==> src/rtl/mem_access_sequencer.sv <==
// ============================================================================
// mem_access_sequencer
// ----------------------------------------------------------------------------
// Multicycle control sequencer for the CPU memory path. Each instruction is
// stepped through FETCH -> DECODE -> EXEC -> (MEM) -> (WRITEBACK), or into
// HALT. The 3-bit state bus is decoded by the data register, instruction
// register and PC logic.
//
// The block owns the memory bus handshake (read/write strobes, byteenable,
// waitrequest stalls) and halts the core on misaligned loads and stores,
// raising a sticky fault flag.
//
// Parameters:
//   RESET_STATE  state encoding entered on reset (FETCH = 0)
//   ADDR_LO_W    width of the low address bits used for alignment/lanes
//
// Ports:
//   clk              in   clock
//   reset            in   synchronous, active-high reset
//   instr_is_load    in   decoded load, sampled in EXEC
//   instr_is_store   in   decoded store, sampled in EXEC
//   instr_is_halt    in   decoded halt, sampled in EXEC
//   instr_writes_rf  in   instruction writes a GPR, sampled in EXEC
//   mem_size         in   0 byte, 1 half, 2/3 word
//   mem_addr_lo      in   effective address low bits
//   waitrequest      in   memory stall (only honoured in FETCH and MEM)
//   state            out  0 FETCH, 1 DECODE, 2 EXEC, 3 MEM, 4 WRITEBACK, 5 HALT
//   read             out  memory read strobe
//   write            out  memory write strobe
//   byteenable       out  active byte lanes
//   ir_load          out  instruction register capture pulse
//   pc_write         out  PC update pulse
//   rf_write         out  register file write enable
//   active           out  high until one cycle after HALT is entered
//   fault            out  sticky misalignment flag
//   stall_cycles     out  (MEM_STALL_COUNT_EN only) count of stalled
//                         read/write cycles, saturating, frozen in HALT
//
// Optional feature macro: MEM_STALL_COUNT_EN
// ============================================================================
module mem_access_sequencer #(
    parameter int RESET_STATE = 0,
    parameter int ADDR_LO_W   = 2
) (
    input  logic                 clk,
    input  logic                 reset,
    input  logic                 instr_is_load,
    input  logic                 instr_is_store,
    input  logic                 instr_is_halt,
    input  logic                 instr_writes_rf,
    input  logic [1:0]           mem_size,
    input  logic [ADDR_LO_W-1:0] mem_addr_lo,
    input  logic                 waitrequest,
    output logic [2:0]           state,
    output logic                 read,
    output logic                 write,
    output logic [3:0]           byteenable,
    output logic                 ir_load,
    output logic                 pc_write,
    output logic                 rf_write,
    output logic                 active,
`ifdef MEM_STALL_COUNT_EN
    output logic [31:0]          stall_cycles,
`endif
    output logic                 fault
);

    typedef enum logic [2:0] {
        S_FETCH     = 3'd0,
        S_DECODE    = 3'd1,
        S_EXEC      = 3'd2,
        S_MEM       = 3'd3,
        S_WRITEBACK = 3'd4,
        S_HALT      = 3'd5
    } state_t;

    localparam state_t RST_STATE = state_t'(RESET_STATE[2:0]);

    state_t     state_q;
    logic       load_q;
    logic       writes_rf_q;
    logic [3:0] be_q;
    logic       fault_q;
    logic       active_q;

    logic [3:0] be_calc;
    logic       misaligned;
    logic       is_mem_op;

    // Lane selection and alignment check for the access presented in EXEC.
    // Size 3 is handled as a word access.
    always_comb begin
        be_calc    = 4'b0000;
        misaligned = 1'b0;
        case (mem_size)
            2'd0: begin
                be_calc    = 4'b0001 << mem_addr_lo;
                misaligned = 1'b0;
            end
            2'd1: begin
                be_calc    = mem_addr_lo[1] ? 4'b1100 : 4'b0011;
                misaligned = mem_addr_lo[0];
            end
            default: begin
                be_calc    = 4'b1111;
                misaligned = (mem_addr_lo != '0);
            end
        endcase
    end

    assign is_mem_op = instr_is_load | instr_is_store;

    // Main sequencer. The decode inputs and the lane mask are latched in EXEC
    // so that MEM and WRITEBACK do not depend on the decoder staying stable.
    // A simultaneous load and store is treated as a load, which is why only
    // the load flag is kept.
    always_ff @(posedge clk) begin
        if (reset) begin
            state_q     <= RST_STATE;
            load_q      <= 1'b0;
            writes_rf_q <= 1'b0;
            be_q        <= 4'b0000;
            fault_q     <= 1'b0;
            active_q    <= 1'b1;
        end else begin
            case (state_q)
                S_FETCH: begin
                    if (!waitrequest) begin
                        state_q <= S_DECODE;
                    end
                end
                S_DECODE: begin
                    state_q <= S_EXEC;
                end
                S_EXEC: begin
                    load_q      <= instr_is_load;
                    writes_rf_q <= instr_writes_rf;
                    be_q        <= be_calc;
                    if (instr_is_halt) begin
                        state_q <= S_HALT;
                    end else if (is_mem_op && misaligned) begin
                        state_q <= S_HALT;
                        fault_q <= 1'b1;
                    end else if (is_mem_op) begin
                        state_q <= S_MEM;
                    end else begin
                        state_q <= S_WRITEBACK;
                    end
                end
                S_MEM: begin
                    if (!waitrequest) begin
                        state_q <= load_q ? S_WRITEBACK : S_FETCH;
                    end
                end
                S_WRITEBACK: begin
                    state_q <= S_FETCH;
                end
                S_HALT: begin
                    active_q <= 1'b0;
                end
                default: begin
                    state_q <= S_FETCH;
                end
            endcase
        end
    end

    // Strobes and pulses are decoded from the current state. Reset gates them
    // combinationally so an in-flight transfer is dropped in the same cycle
    // reset is seen, not one cycle later.
    always_comb begin
        read       = 1'b0;
        write      = 1'b0;
        byteenable = 4'b0000;
        ir_load    = 1'b0;
        pc_write   = 1'b0;
        rf_write   = 1'b0;
        if (!reset) begin
            case (state_q)
                S_FETCH: begin
                    read       = 1'b1;
                    byteenable = 4'b1111;
                    ir_load    = !waitrequest;
                end
                S_MEM: begin
                    byteenable = be_q;
                    if (load_q) begin
                        read = 1'b1;
                    end else begin
                        write    = 1'b1;
                        pc_write = !waitrequest;
                    end
                end
                S_WRITEBACK: begin
                    rf_write = writes_rf_q | load_q;
                    pc_write = 1'b1;
                end
                default: begin
                    read = 1'b0;
                end
            endcase
        end
    end

    assign state  = state_q;
    assign active = active_q;
    assign fault  = fault_q;

`ifdef MEM_STALL_COUNT_EN
    logic [31:0] stall_q;

    // Counts bus cycles lost to waitrequest. Read/write are already zero in
    // HALT, but the explicit HALT check keeps the count frozen regardless.
    always_ff @(posedge clk) begin
        if (reset) begin
            stall_q <= 32'd0;
        end else if ((read | write) && waitrequest && (state_q != S_HALT)
                     && (stall_q != 32'hFFFF_FFFF)) begin
            stall_q <= stall_q + 32'd1;
        end
    end

    assign stall_cycles = stall_q;
`endif

endmodule

==> config.mk <==
export PLATFORM = asap7
export DESIGN_NAME = mem_access_sequencer
export DESIGN_NICKNAME = d
export VERILOG_FILES = /design/src/rtl/mem_access_sequencer.sv
export SDC_FILE = /design/constraint.sdc
export NUM_CORES = 1
export LEC_CHECK = 0
export BUFFER_PORTS_ARGS = -buffer_cell BUFx2_ASAP7_75t_R
export CORE_MARGIN = 2
export CORE_UTILIZATION = 40
export CORNER = BC
export DETAILED_ROUTE_END_ITERATION = 8
export GPL_TIMING_DRIVEN = 1
export MAX_ROUTING_LAYER = M5
export PLACE_DENSITY = 0.7
export SLEW_MARGIN = 40
export SYNTH_ARGS = -nofsm -noshare
export SYNTH_HDL_FRONTEND = slang
export SYNTH_SLANG_ARGS = --single-unit
export TNS_END_PERCENT = 100
==> constraint.sdc <==
# times in ps, capacitances in fF
create_clock -name clk -period 160 [get_ports clk]
set_clock_uncertainty 10 [all_clocks]
set_input_delay 16 -clock clk [delete_from_list [all_inputs] [get_ports clk]]
set_output_delay 16 -clock clk [all_outputs]
set_load 2 [all_outputs]
=== Word level (Yosys, flattened, before mapping) ===
Index checks and enable logic that the tools add are counted.

* Flip-flop bits (word level): 11
* Bits in latches: 0
* RAM bits: 0
* Bits in read-only memories: 0
* Input port bits: 11
* Word-level logic and storage cells: 51
* Memories: 0

* $add $sub $neg: 0
* Multipliers: 0
* Div/mod/pow operators: 0
* Order comparisons: 0
* Equal/unequal tests: 8
* Shift operators: 1
* Mux-type cells: 25
* Bitwise gates (word level): 4
* Reductions and logical operators: 7

{| class="wikitable"
|+ Operator list
! operator !! count
|-
| $mux 3 || 6
|-
| $pmux 4 s2 || 2
|-
| $pmux 3 s5 || 1
|-
| $mux 1 || 11
|-
| $mux 4 || 2
|-
| $eq 3x2->1 const B || 2
|-
| $eq 3x3->1 const B || 2
|-
| $pmux 1 s2 || 3
|-
| $reduce_and 3->1 || 2
|-
| $ne 2x2->1 const B || 2
|-
| $shl 1x2->4 const A || 1
|-
| $eq 3x1->1 const B || 1
|-
| $logic_not 3->1 || 1
|-
| $eq 2x1->1 const B || 1
|-
| $logic_not 2->1 || 1
|-
| $not 1->1 || 2
|-
| $or 1x1->1 || 2
|-
| $reduce_bool 2->1 || 1
|-
| $logic_and 1x1->1 || 1
|-
| $logic_not 1->1 || 1
|}

=== Longest topological paths before layout ===
Gate-level depths: netlist of run 1.

* Word-level depth: 6
* Depth in mapped cells: 6

=== Worst setup path after synthesis of run 1 ===
Ideal clock, no wire load.

* Path type: reg-to-reg
* From: register state_q[0], in the netlist state[0]
* To: register state_q[1], in the netlist state[1]
* Arrival time: 149.0 ps
* Setup slack: -14.2 ps
* Stages on the path, launching flop included: 6
* Path through: DFFHQNx1 INVx2 OR3x2 BUFx6f OA33x2 NOR2x2

* Word-level cells in the longest chain between the ends: 3
* Elaborated cells on any way between the ends: 10
* Those cells by class: 6 x eq/ne; 1 x mux; 1 x bitwise; 2 x reduce/logical

{| class="wikitable"
|+ RTL lines
! what !! line !! RTL
|-
| start, declared || 79 || <nowiki>state_t state_q;</nowiki>
|-
| start signal, assigned || 152 || <nowiki>state_q <= load_q ? S_WRITEBACK : S_FETCH;</nowiki>
|-
| $eq 3x2->1, or another cell as far along || 126 || <nowiki>case (state_q)</nowiki>
|-
| $ne 2x2->1 (no source line) / $not 1->1 (equally long branches) || n/a ||
|-
| $reduce_and 3->1 (no source line) || n/a ||
|}

Parallel ways exist; a longest one is shown, timed or not.
A chain may end at the register's enable or synchronous reset.

=== Worst setup path after layout of run 1 ===
* From: register state_q[1], in the netlist state[1]
* To: output port pc_write

* Word-level cells in the longest chain between the ends: 3
* Elaborated cells on any way between the ends: 4
* Those cells by class: 2 x eq/ne; 2 x mux

{| class="wikitable"
|+ RTL lines
! what !! line !! RTL
|-
| $eq 3x3->1 / $eq 3x2->1 (equally long branches) || 179 || <nowiki>case (state_q)</nowiki>
|-
| $pmux 1 s2 (*) || 179 ||
|-
| $mux 1 (*) || 178 || <nowiki>if (!reset) begin</nowiki>
|-
| end, declared || 59 || <nowiki>output logic pc_write,</nowiki>
|}

Every way passes the cells marked *; elsewhere a longest branch is shown, timed or not.

==> results.json, run 1 <==
{
  "viasPerCell": 5.80,
  "fin_crit_ps": 183,
  "synth_xor_area_frac": 0,
  "ys_warn_count": 1,
  "yosysTopAreaCellShare": 0.288,
  "hold_path_class": "input port to flip-flop",
  "clkSlewWorstSetupHoldPaths_ps": 15,
  "clk_latency_ps": 30,
  "synth_area_um2": 11.2,
  "reg2reg_slack_ps": -4,
  "fmax_mhz": 5470,
  "reg2reg_to": "state[1]",
  "grt_overflow": 0,
  "final_cell_mix": "BUFx2 (22), BUFx3 (22), DFFHQNx1 (10), INVx1 (9), AOI21x1 (9)",
  "violations": "negative setup slack",
  "dpl.cell_count": 159,
  "htreeDepth": 1,
  "min_from": "instr_is_store",
  "hold_end": "fault",
  "synth_area_leaders": "DFFHQNx1 (29%), AOI21x1 (9.4%), OA211x2 (7.3%)",
  "synthSimpleGateAreaFrac": 0.314,
  "reg2reg_depth": 5,
  "syn_nets": 103,
  "cts_root_buf": "BUFx2",
  "cts_tree": "done",
  "clock_path_buffers": 2,
  "num_vias": 1015,
  "cts.sinks": 11,
  "wl_um": 271,
  "drt_iter0_drc": 27,
  "synth_comb_area_leader": "simple AND/OR/NAND/NOR gates",
  "n_antenna_cell": 0,
  "synth_top_cell_by_area": "DFFHQNx1",
  "seq_area_frac_synth": 0.288,
  "gp_congestion": 0.537,
  "power.density_nw_per_um2": 18800,
  "holdPathStages": 4,
  "arrival_ps": 157,
  "crit_fanout": 6,
  "num_rows": 18,
  "layout.cells.non_filler": 175,
  "crit_type": "flip-flop to output pin",
  "required_ps": 134,
  "worstSetupStartpointType": "flip-flop",
  "setup_viol": 14,
  "synth_adder_area_share": 0,
  "syn_inst": 92,
  "synth_seq_cells": 11,
  "area_growth_syn_to_layout_pct": 47.1,
  "nets": 151,
  "max-vdd-ir-drop_mv": 6.27,
  "die_w_um": 9.28,
  "die_y_um": 9.28,
  "maxCapViolations": 0,
  "grt_pass1_vias": 972,
  "rsz0062_at_grt": "true",
  "hold_viol": 0,
  "drive_above_1_share": 0.568,
  "firstDrtPassIters": 3,
  "timing.rr.start": "state[0]",
  "worstSetupStartpoint": "state[1]",
  "fin_tns_setup_ps": -206,
  "die_area_um2": 86.1,
  "slew_headroom": 0.833,
  "outcome": "finished, violations left",
  "boundaryPins": 25,
  "avgSynthCellArea_um2": 0.121,
  "worst_slack_ps": -22.7,
  "initial_utilization": 0.443,
  "grt.total_usage": 0.0534,
  "fin_util": 0.651,
  "core_um2": 25.2,
  "ys_types": 26,
  "synth_compound_area_frac": 0.269,
  "io_buffers": 24,
  "end_kind": "output pin",
  "drt-wirelength-per-cell_um": 1.55,
  "antenna_left": 0,
  "slew_viol_final": 0,
  "p_leak_nw": 11.5,
  "cts_inserted_buffers": 3,
  "fin_crit_sh": 1.14,
  "dp.final_hpwl_um": 210,
  "drc": 0,
  "grt_max_degree": 14,
  "worstMarginPinSlew_ps": 53.5,
  "grt_pass1_wl_um": 458
}
-- cells by family (layout without fill, tap and decap cells) --
| kind of cell | Yosys count | after routing |
|---|---|---|
| AND/OR/NAND/NOR | 37 | 37 |
| AO/OA/AOI/OAI | 27 | 27 |
| buffers and inverters | 17 | 64 |
| flip-flops | 11 | 11 |
-- what timing repair did --
item                       4_1_cts  5_1_grt
gates resized for setup         24        1
setup buffers                    6        2
hold endpoints to repair         4        0
setup endpoints to repair       13       15
gates cloned                     0        0
hold buffers                     4        0
pin swaps                        5        4
-- registers in the layout, summed over array words and instances, names as in the netlist --
name,cells
active,1
be_q,4
fault,1
load_q,1
state,3
writes_rf_q,1
-- synthesized netlist by cell type --
library cell	instances
OR3x4	1
INVx1	9
AO21x1	4
INVx2	2
AND5x1	1
DFFHQNx1	11
BUFx6f	3
OR2x2	2
OA21x2	4
BUFx8	2
AO32x1	2
OA33x2	1
NAND2x1	7
OR4x1	2
OA211x2	7
OR3x2	2
OR3x1	8
AND3x1	2
NOR2x2	1
NOR2x1	6
OR5x1	1
AND2x2	2
OR2x4	1
INVx8	1
AOI21x1	9
AND4x1	1
-- critical path, cell delays in order (launching register included) --
cell,delay (ps)
DFFHQNx1,41
BUFx6f,18
OR5x1,32
OA21x2,14
NOR2x1,7
BUFx3,14
-- area by class of cell --
class / count / area (µm²)
Sequential cell: 11 / 3.22
Tap cell: 36 / 1.05
Inverter: 12 / 0.700
Fill cell: 149 / 8.79
Multi-Input combinational cell: 64 / 6.74
Timing Repair Buffer: 48 / 4.40
Clock buffer: 4 / 0.292
-- metrics by stage --
step / hold slack [ps] / setup slack [ps] / cell area [µm²] / total power, mW
finish: 1.94 / -22.7 / 16.4 / 0.308
global route: 1.00 / -28.4 / 16.4 / 0.319
CTS: 1.37 / -23.6 / 16.2 / 0.307
detailed placement: 27.0 / -7.80 / 14.3 / 0.222
global placement: 26.5 / -5.60 / 14.3 / 0.221
floorplan: 12.9 / -13.9 / 11.2 / 0.192
-- worst max path at each step --
| stage | end | slack [ps] | cells after the start |
|---|---|---|---|
| after floorplan | state[1] | -14 | 5 |
| after global placement | state[1] | -6 | 4 |
| after detailed placement | be_q[0] | -8 | 4 |
| after CTS | pc_write | -24 | 5 |
| after global routing | pc_write | -28 | 5 |
| final | pc_write | -23 | 5 |
-- layer usage --
metal / global-route usage / vias up / wire length (µm) / share of wire
M3: 0.0756 / 73 / 125 / 0.46
M6: - / 0 / 0 / 0
M2: 0.0798 / 509 / 97 / 0.36
M7: - / - / 0 / 0
M5: 0.0273 / 0 / 19 / 0.070
M1: - / 418 / - / -
M4: 0.0196 / 15 / 29 / 0.11
-- power breakdown --
| group | total, mW | switching [mW] | internal [mW] | leakage (nW) |
|---|---|---|---|---|
| Clock | 0.0688 | 0.0357 | 0.0331 | 0.174 |
| Combinational | 0.121 | 0.0555 | 0.0651 | 9.49 |
| Sequential | 0.118 | 0.00483 | 0.114 | 1.81 |
| Total | 0.308 | 0.0960 | 0.212 | 11.5 |
Power figures use the tool's default switching activity.
==> run 2, diff against run 1 <==
--- a/config.mk
+++ b/config.mk
@@ -7,12 +7,12 @@
 export LEC_CHECK = 0
 export BUFFER_PORTS_ARGS = -buffer_cell BUFx2_ASAP7_75t_R
 export CORE_MARGIN = 2
-export CORE_UTILIZATION = 40
+export CORE_UTILIZATION = 35
 export CORNER = BC
 export DETAILED_ROUTE_END_ITERATION = 8
 export GPL_TIMING_DRIVEN = 1
 export MAX_ROUTING_LAYER = M5
-export PLACE_DENSITY = 0.7
+export PLACE_DENSITY = 0.64
 export SLEW_MARGIN = 40
 export SYNTH_ARGS = -nofsm -noshare
 export SYNTH_HDL_FRONTEND = slang
==> run 2 against run 1 <==
  * The flow still finishes with violations (negative setup slack)
  * Flip-flop and latch count unchanged
  * Cell area up 1.8%
  * Core utilization is 9.5 points lower
  * Die area grew 8.0%
  * Global-route usage decreased by 0.61 points
  * Combinational power hardly changed
  * Fmax is 0.35% lower
  * Setup slack worse by 0.64 ps
  * Hold slack gained 1.3 ps
  * Critical path type unchanged
  * Largest cell class unchanged
==> results.json, run 2 (synthesis gave the netlist of run 1 again) <==
{
  "outcome": "finished, violations left",
  "violations": "negative setup slack",
  "worstMarginPinSlew_ps": 42.9,
  "cts.sinks": 11,
  "num_rows": 20,
  "die_w_um": 9.65,
  "firstDrtPassIters": 2,
  "core_um2": 30.0,
  "maxCapViolations": 0,
  "largest_reg_flops": 4,
  "required_ps": 134,
  "total_power_mw": 0.310,
  "hold_viol": 0,
  "place_area_um2": 14.3,
  "antenna_left": 0,
  "hold_path_class": "input port to flip-flop",
  "end_kind": "output pin",
  "cts_inserted_buffers": 3,
  "worstSetupStartpointType": "flip-flop",
  "dp.final_hpwl_um": 208,
  "n_antenna_cell": 0,
  "cts_root_buf": "BUFx2",
  "nets": 153,
  "boundaryPins": 25,
  "fin_crit_sh": 1.15,
  "final_common_cell": "BUFx2",
  "num_vias": 986,
  "max-vdd-ir-drop_mv": 8.19,
  "power.density_nw_per_um2": 18600,
  "min_from": "instr_is_store",
  "regMostFlops": "be_q",
  "grt_overflow": 0,
  "worst_slack_ps": -23.3,
  "final_cell_mix": "BUFx2 (28), BUFx3 (15), DFFHQNx1 (10), BUFx6f (10)",
  "gp_congestion": 0.523,
  "initial_utilization": 0.371,
  "clk_latency_ps": 29,
  "crit_fanout": 3,
  "setup_viol": 14,
  "area_growth_syn_to_layout_pct": 49.7,
  "viasPerCell": 5.45,
  "timing.rr.start": "state[2]",
  "pre_cts_ws_ps": -7.20,
  "fin_crit_ps": 183,
  "worstSetupStartpoint": "state[2]",
  "final_design_area_no_fill_um2": 16.7,
  "regArea_um2": 3.22,
  "clkSlewWorstSetupHoldPaths_ps": 16,
  "wl_um": 264,
  "cts_tree": "done",
  "io_buffers": 24,
  "fin_tns_setup_ps": -202,
  "multi_input_area_um2": 6.68,
  "slew_headroom": 0.866,
  "arrival_ps": 157,
  "drt_iter0_drc": 25,
  "p_leak_nw": 11.8,
  "die_y_um": 9.65,
  "crit_type": "flip-flop to output pin",
  "grt_max_degree": 13,
  "grt_pass1_vias": 985,
  "die_area_um2": 93.0,
  "grt.total_usage": 0.0473,
  "drc": 0,
  "clock_path_buffers": 2,
  "grt_pass1_wl_um": 426,
  "fmax_mhz": 5460,
  "fillers": 166,
  "htreeDepth": 1,
  "drt-wirelength-per-cell_um": 1.46,
  "slew_viol_final": 0,
  "rsz0062_at_grt": "true",
  "drive_above_1_share": 0.567
}
-- run 2: changes by cell type in the layout (fill, tap and decap cells not counted) --
cell     delta
BUFx2       +6
NAND2x2     -1
BUFx4f      +1
BUFx3       -7
NAND2x1     +1
BUFx6f      +2
-- run 2: power breakdown --
group | switching (mW) | leakage [nW] | internal [mW]
clock | 0.0350 | 0.174 | 0.0332
sequential | 0.00450 | 1.81 | 0.114
combinational | 0.0567 | 9.79 | 0.0671
total | 0.0962 | 11.8 | 0.214
-- run 2: per-layer routing --
| layer | track usage | vias up | wire [µm] |
|---|---|---|---|
| M1 | - | 422 | - |
| M2 | 0.0713 | 508 | 99 |
| M3 | 0.0720 | 41 | 128 |
| M4 | 0.0139 | 15 | 22 |
| M5 | 0.0204 | 0 | 13 |
| M6 | - | 0 | 0 |
| M7 | - | - | 0 |
-- run 2: path summary, 6_finish.rpt --
path	endpoint	slack, ps	cells past startpoint
max	pc_write	-23	6
min	fault	3	4
max reg2reg	be_q[2]	-7	5
min reg2reg	fault	27	1
-- run 2: per-stage QoR --
step | std cells | hold WS [ps] | util
floorplan | 92 | 12.9 | -
global placement | 162 | 26.3 | 0.476
detailed placement | 162 | 27.0 | 0.476
CTS | 180 | 2.87 | 0.552
global route | 181 | 2.79 | 0.556
finish | 181 | 3.26 | 0.556
-- run 2: final cells by class --
class / instances / area share
flip-flops and latches: 11 / 0.193
repair buffers: 50 / 0.278
clock buffers: 4 / 0.0175
inverters: 12 / 0.0419
well taps: 40 / 0.0699
multi-input cells: 64 / 0.400
-- run 2: worst max-delay path: stages, from the launching register on --
cell      delay (ps)
DFFHQNx2          45
BUFx6f            16
INVx8              5
OR5x1             25
OA21x2            14
NOR2x1             7
BUFx3             14
-- run 2: what timing repair did --
item | CTS | global route
gates resized for setup | 21 | 3
endpoints found under the hold margin | 4 | 0
hold buffers | 4 | 0
pin swaps | 3 | 5
setup buffers | 10 | 2
setup endpoints to repair | 13 | 19
==> run 3, diff against run 2 <==
--- a/config.mk
+++ b/config.mk
@@ -12,7 +12,6 @@
 export DETAILED_ROUTE_END_ITERATION = 8
 export GPL_TIMING_DRIVEN = 1
 export MAX_ROUTING_LAYER = M5
-export PLACE_DENSITY = 0.64
 export SLEW_MARGIN = 40
 export SYNTH_ARGS = -nofsm -noshare
 export SYNTH_HDL_FRONTEND = slang
==> run 3 against run 2 <==
  * The run still ends with negative setup slack unresolved
  * Hold slack better by 0.31 ps
  * Sequential share of layout area fell by 0.13 points
  * Fmax about the same
  * Flip-flop and latch count unchanged
  * First-iteration DRC count up 64%
  * Sequential power is essentially flat
  * Non-clock buffer count did not move
  * Largest power group unchanged
  * Highest routed layer unchanged
==> results.json, run 3 (synthesis gave the netlist of run 1 again) <==
{
  "num_vias": 1008,
  "violations": "negative setup slack",
  "cts_inserted_buffers": 3,
  "clk_latency_ps": 30,
  "htreeDepth": 1,
  "grt_pass1_wl_um": 457,
  "die_area_um2": 93.0,
  "core_um2": 30.0,
  "grt_pass1_vias": 999,
  "drt-wirelength-per-cell_um": 1.50,
  "crit_fanout": 4,
  "hold_path_class": "input port to flip-flop",
  "grt_max_degree": 12,
  "fin_crit_ps": 183,
  "maxCapViolations": 0,
  "power.density_nw_per_um2": 18500,
  "crit_type": "flip-flop to output pin",
  "worstSetupStartpointType": "flip-flop",
  "clock_path_buffers": 2,
  "area_growth_syn_to_layout_pct": 50.7,
  "pre_cts_ws_ps": -5.78,
  "slew_viol_final": 0,
  "initial_utilization": 0.371,
  "die_w_um": 9.65,
  "viasPerCell": 5.57,
  "setup_viol": 16,
  "outcome": "finished, violations left",
  "fin_crit_sh": 1.15,
  "boundaryPins": 25,
  "drive_above_1_share": 0.574,
  "cts.sinks": 11,
  "regMostFlops": "be_q",
  "largest_reg_flops": 4,
  "final_cell_mix": "BUFx2 (22), BUFx3 (22), DFFHQNx1 (10), BUFx6f (10)",
  "slew_headroom": 0.839,
  "cts_tree": "done",
  "wl_um": 271,
  "clkSlewWorstSetupHoldPaths_ps": 16,
  "nets": 153,
  "io_buffers": 24,
  "required_ps": 134,
  "die_y_um": 9.65,
  "cts_root_buf": "BUFx2",
  "firstDrtPassIters": 3,
  "rsz0062_at_grt": "true",
  "num_rows": 20,
  "end_kind": "output pin",
  "fin_tns_setup_ps": -182,
  "layout.cells.non_filler": 181,
  "drc": 0,
  "n_antenna_cell": 0,
  "fmax_mhz": 5450,
  "dpl.cell_count": 163,
  "worstMarginPinSlew_ps": 51.5,
  "p_leak_nw": 12.1,
  "antenna_left": 0,
  "grt.total_usage": 0.0500,
  "worst_slack_ps": -23.5,
  "dp.final_hpwl_um": 213,
  "max-vdd-ir-drop_mv": 7.04,
  "gp_congestion": 0.521,
  "arrival_ps": 157,
  "hold_viol": 0,
  "grt_overflow": 0,
  "drt_iter0_drc": 41
}
==> run 3: timing repair <==
item                                    4_1_cts  5_1_grt
pin swaps                                     5        3
gates resized for setup                      28        1
hold buffers                                  4        0
cloned                                        0        0
endpoints found under the setup margin       12       20
setup buffers                                 9        1
endpoints found under the hold margin         4        0
==> run 3: critical path, stage by stage (launching register included) <==
cell      delay, ps
DFFHQNx2         46
BUFx6f           16
INVx8             5
OR5x1            25
OA21x2           14
NOR2x1            7
BUFx3            14
==> run 3: final cells by class <==
type / instances / area [µm²]
fill: 169 / 13.2
multi-input combinational: 64 / 6.74
timing repair buffer: 50 / 4.69
sequential: 11 / 3.22
tap: 40 / 1.17
inverter: 12 / 0.700
clock buffer: 4 / 0.292
==> run 3: final timing paths <==
check	start	slack (ps)	cells after the start	end
setup / recovery	state[2]	-23	6	pc_write
hold / removal	instr_is_store	4	4	fault
hold reg to reg	fault	26	1	fault
setup reg to reg	state[2]	-7	5	be_q[2]
==> run 3: routing by layer <==
layer  vias to the layer above  wire length, µm  GRT usage
M7                           -                0          -
M2                         533              106     0.0823
M4                          14               22     0.0121
M1                         422                -          -
M3                          39              122     0.0716
M5                           0               19     0.0217
M6                           0                0          -
==> run 3: per-stage QoR <==
stage	hold WS, ps	cell area (µm²)	total power, mW	utilization
global route	4.28	16.8	0.321	0.560
detailed placement	26.4	14.4	0.222	0.479
global placement	26.1	14.4	0.221	0.479
CTS	3.52	16.7	0.312	0.556
floorplan	12.9	11.2	0.192	-
finish	3.57	16.8	0.311	0.560
==> run 3: where the power goes <==
group	total (mW)	switching (mW)	internal, mW
Clock	0.0684	0.0353	0.0332
Combinational	0.125	0.0572	0.0677
Sequential	0.118	0.00442	0.114
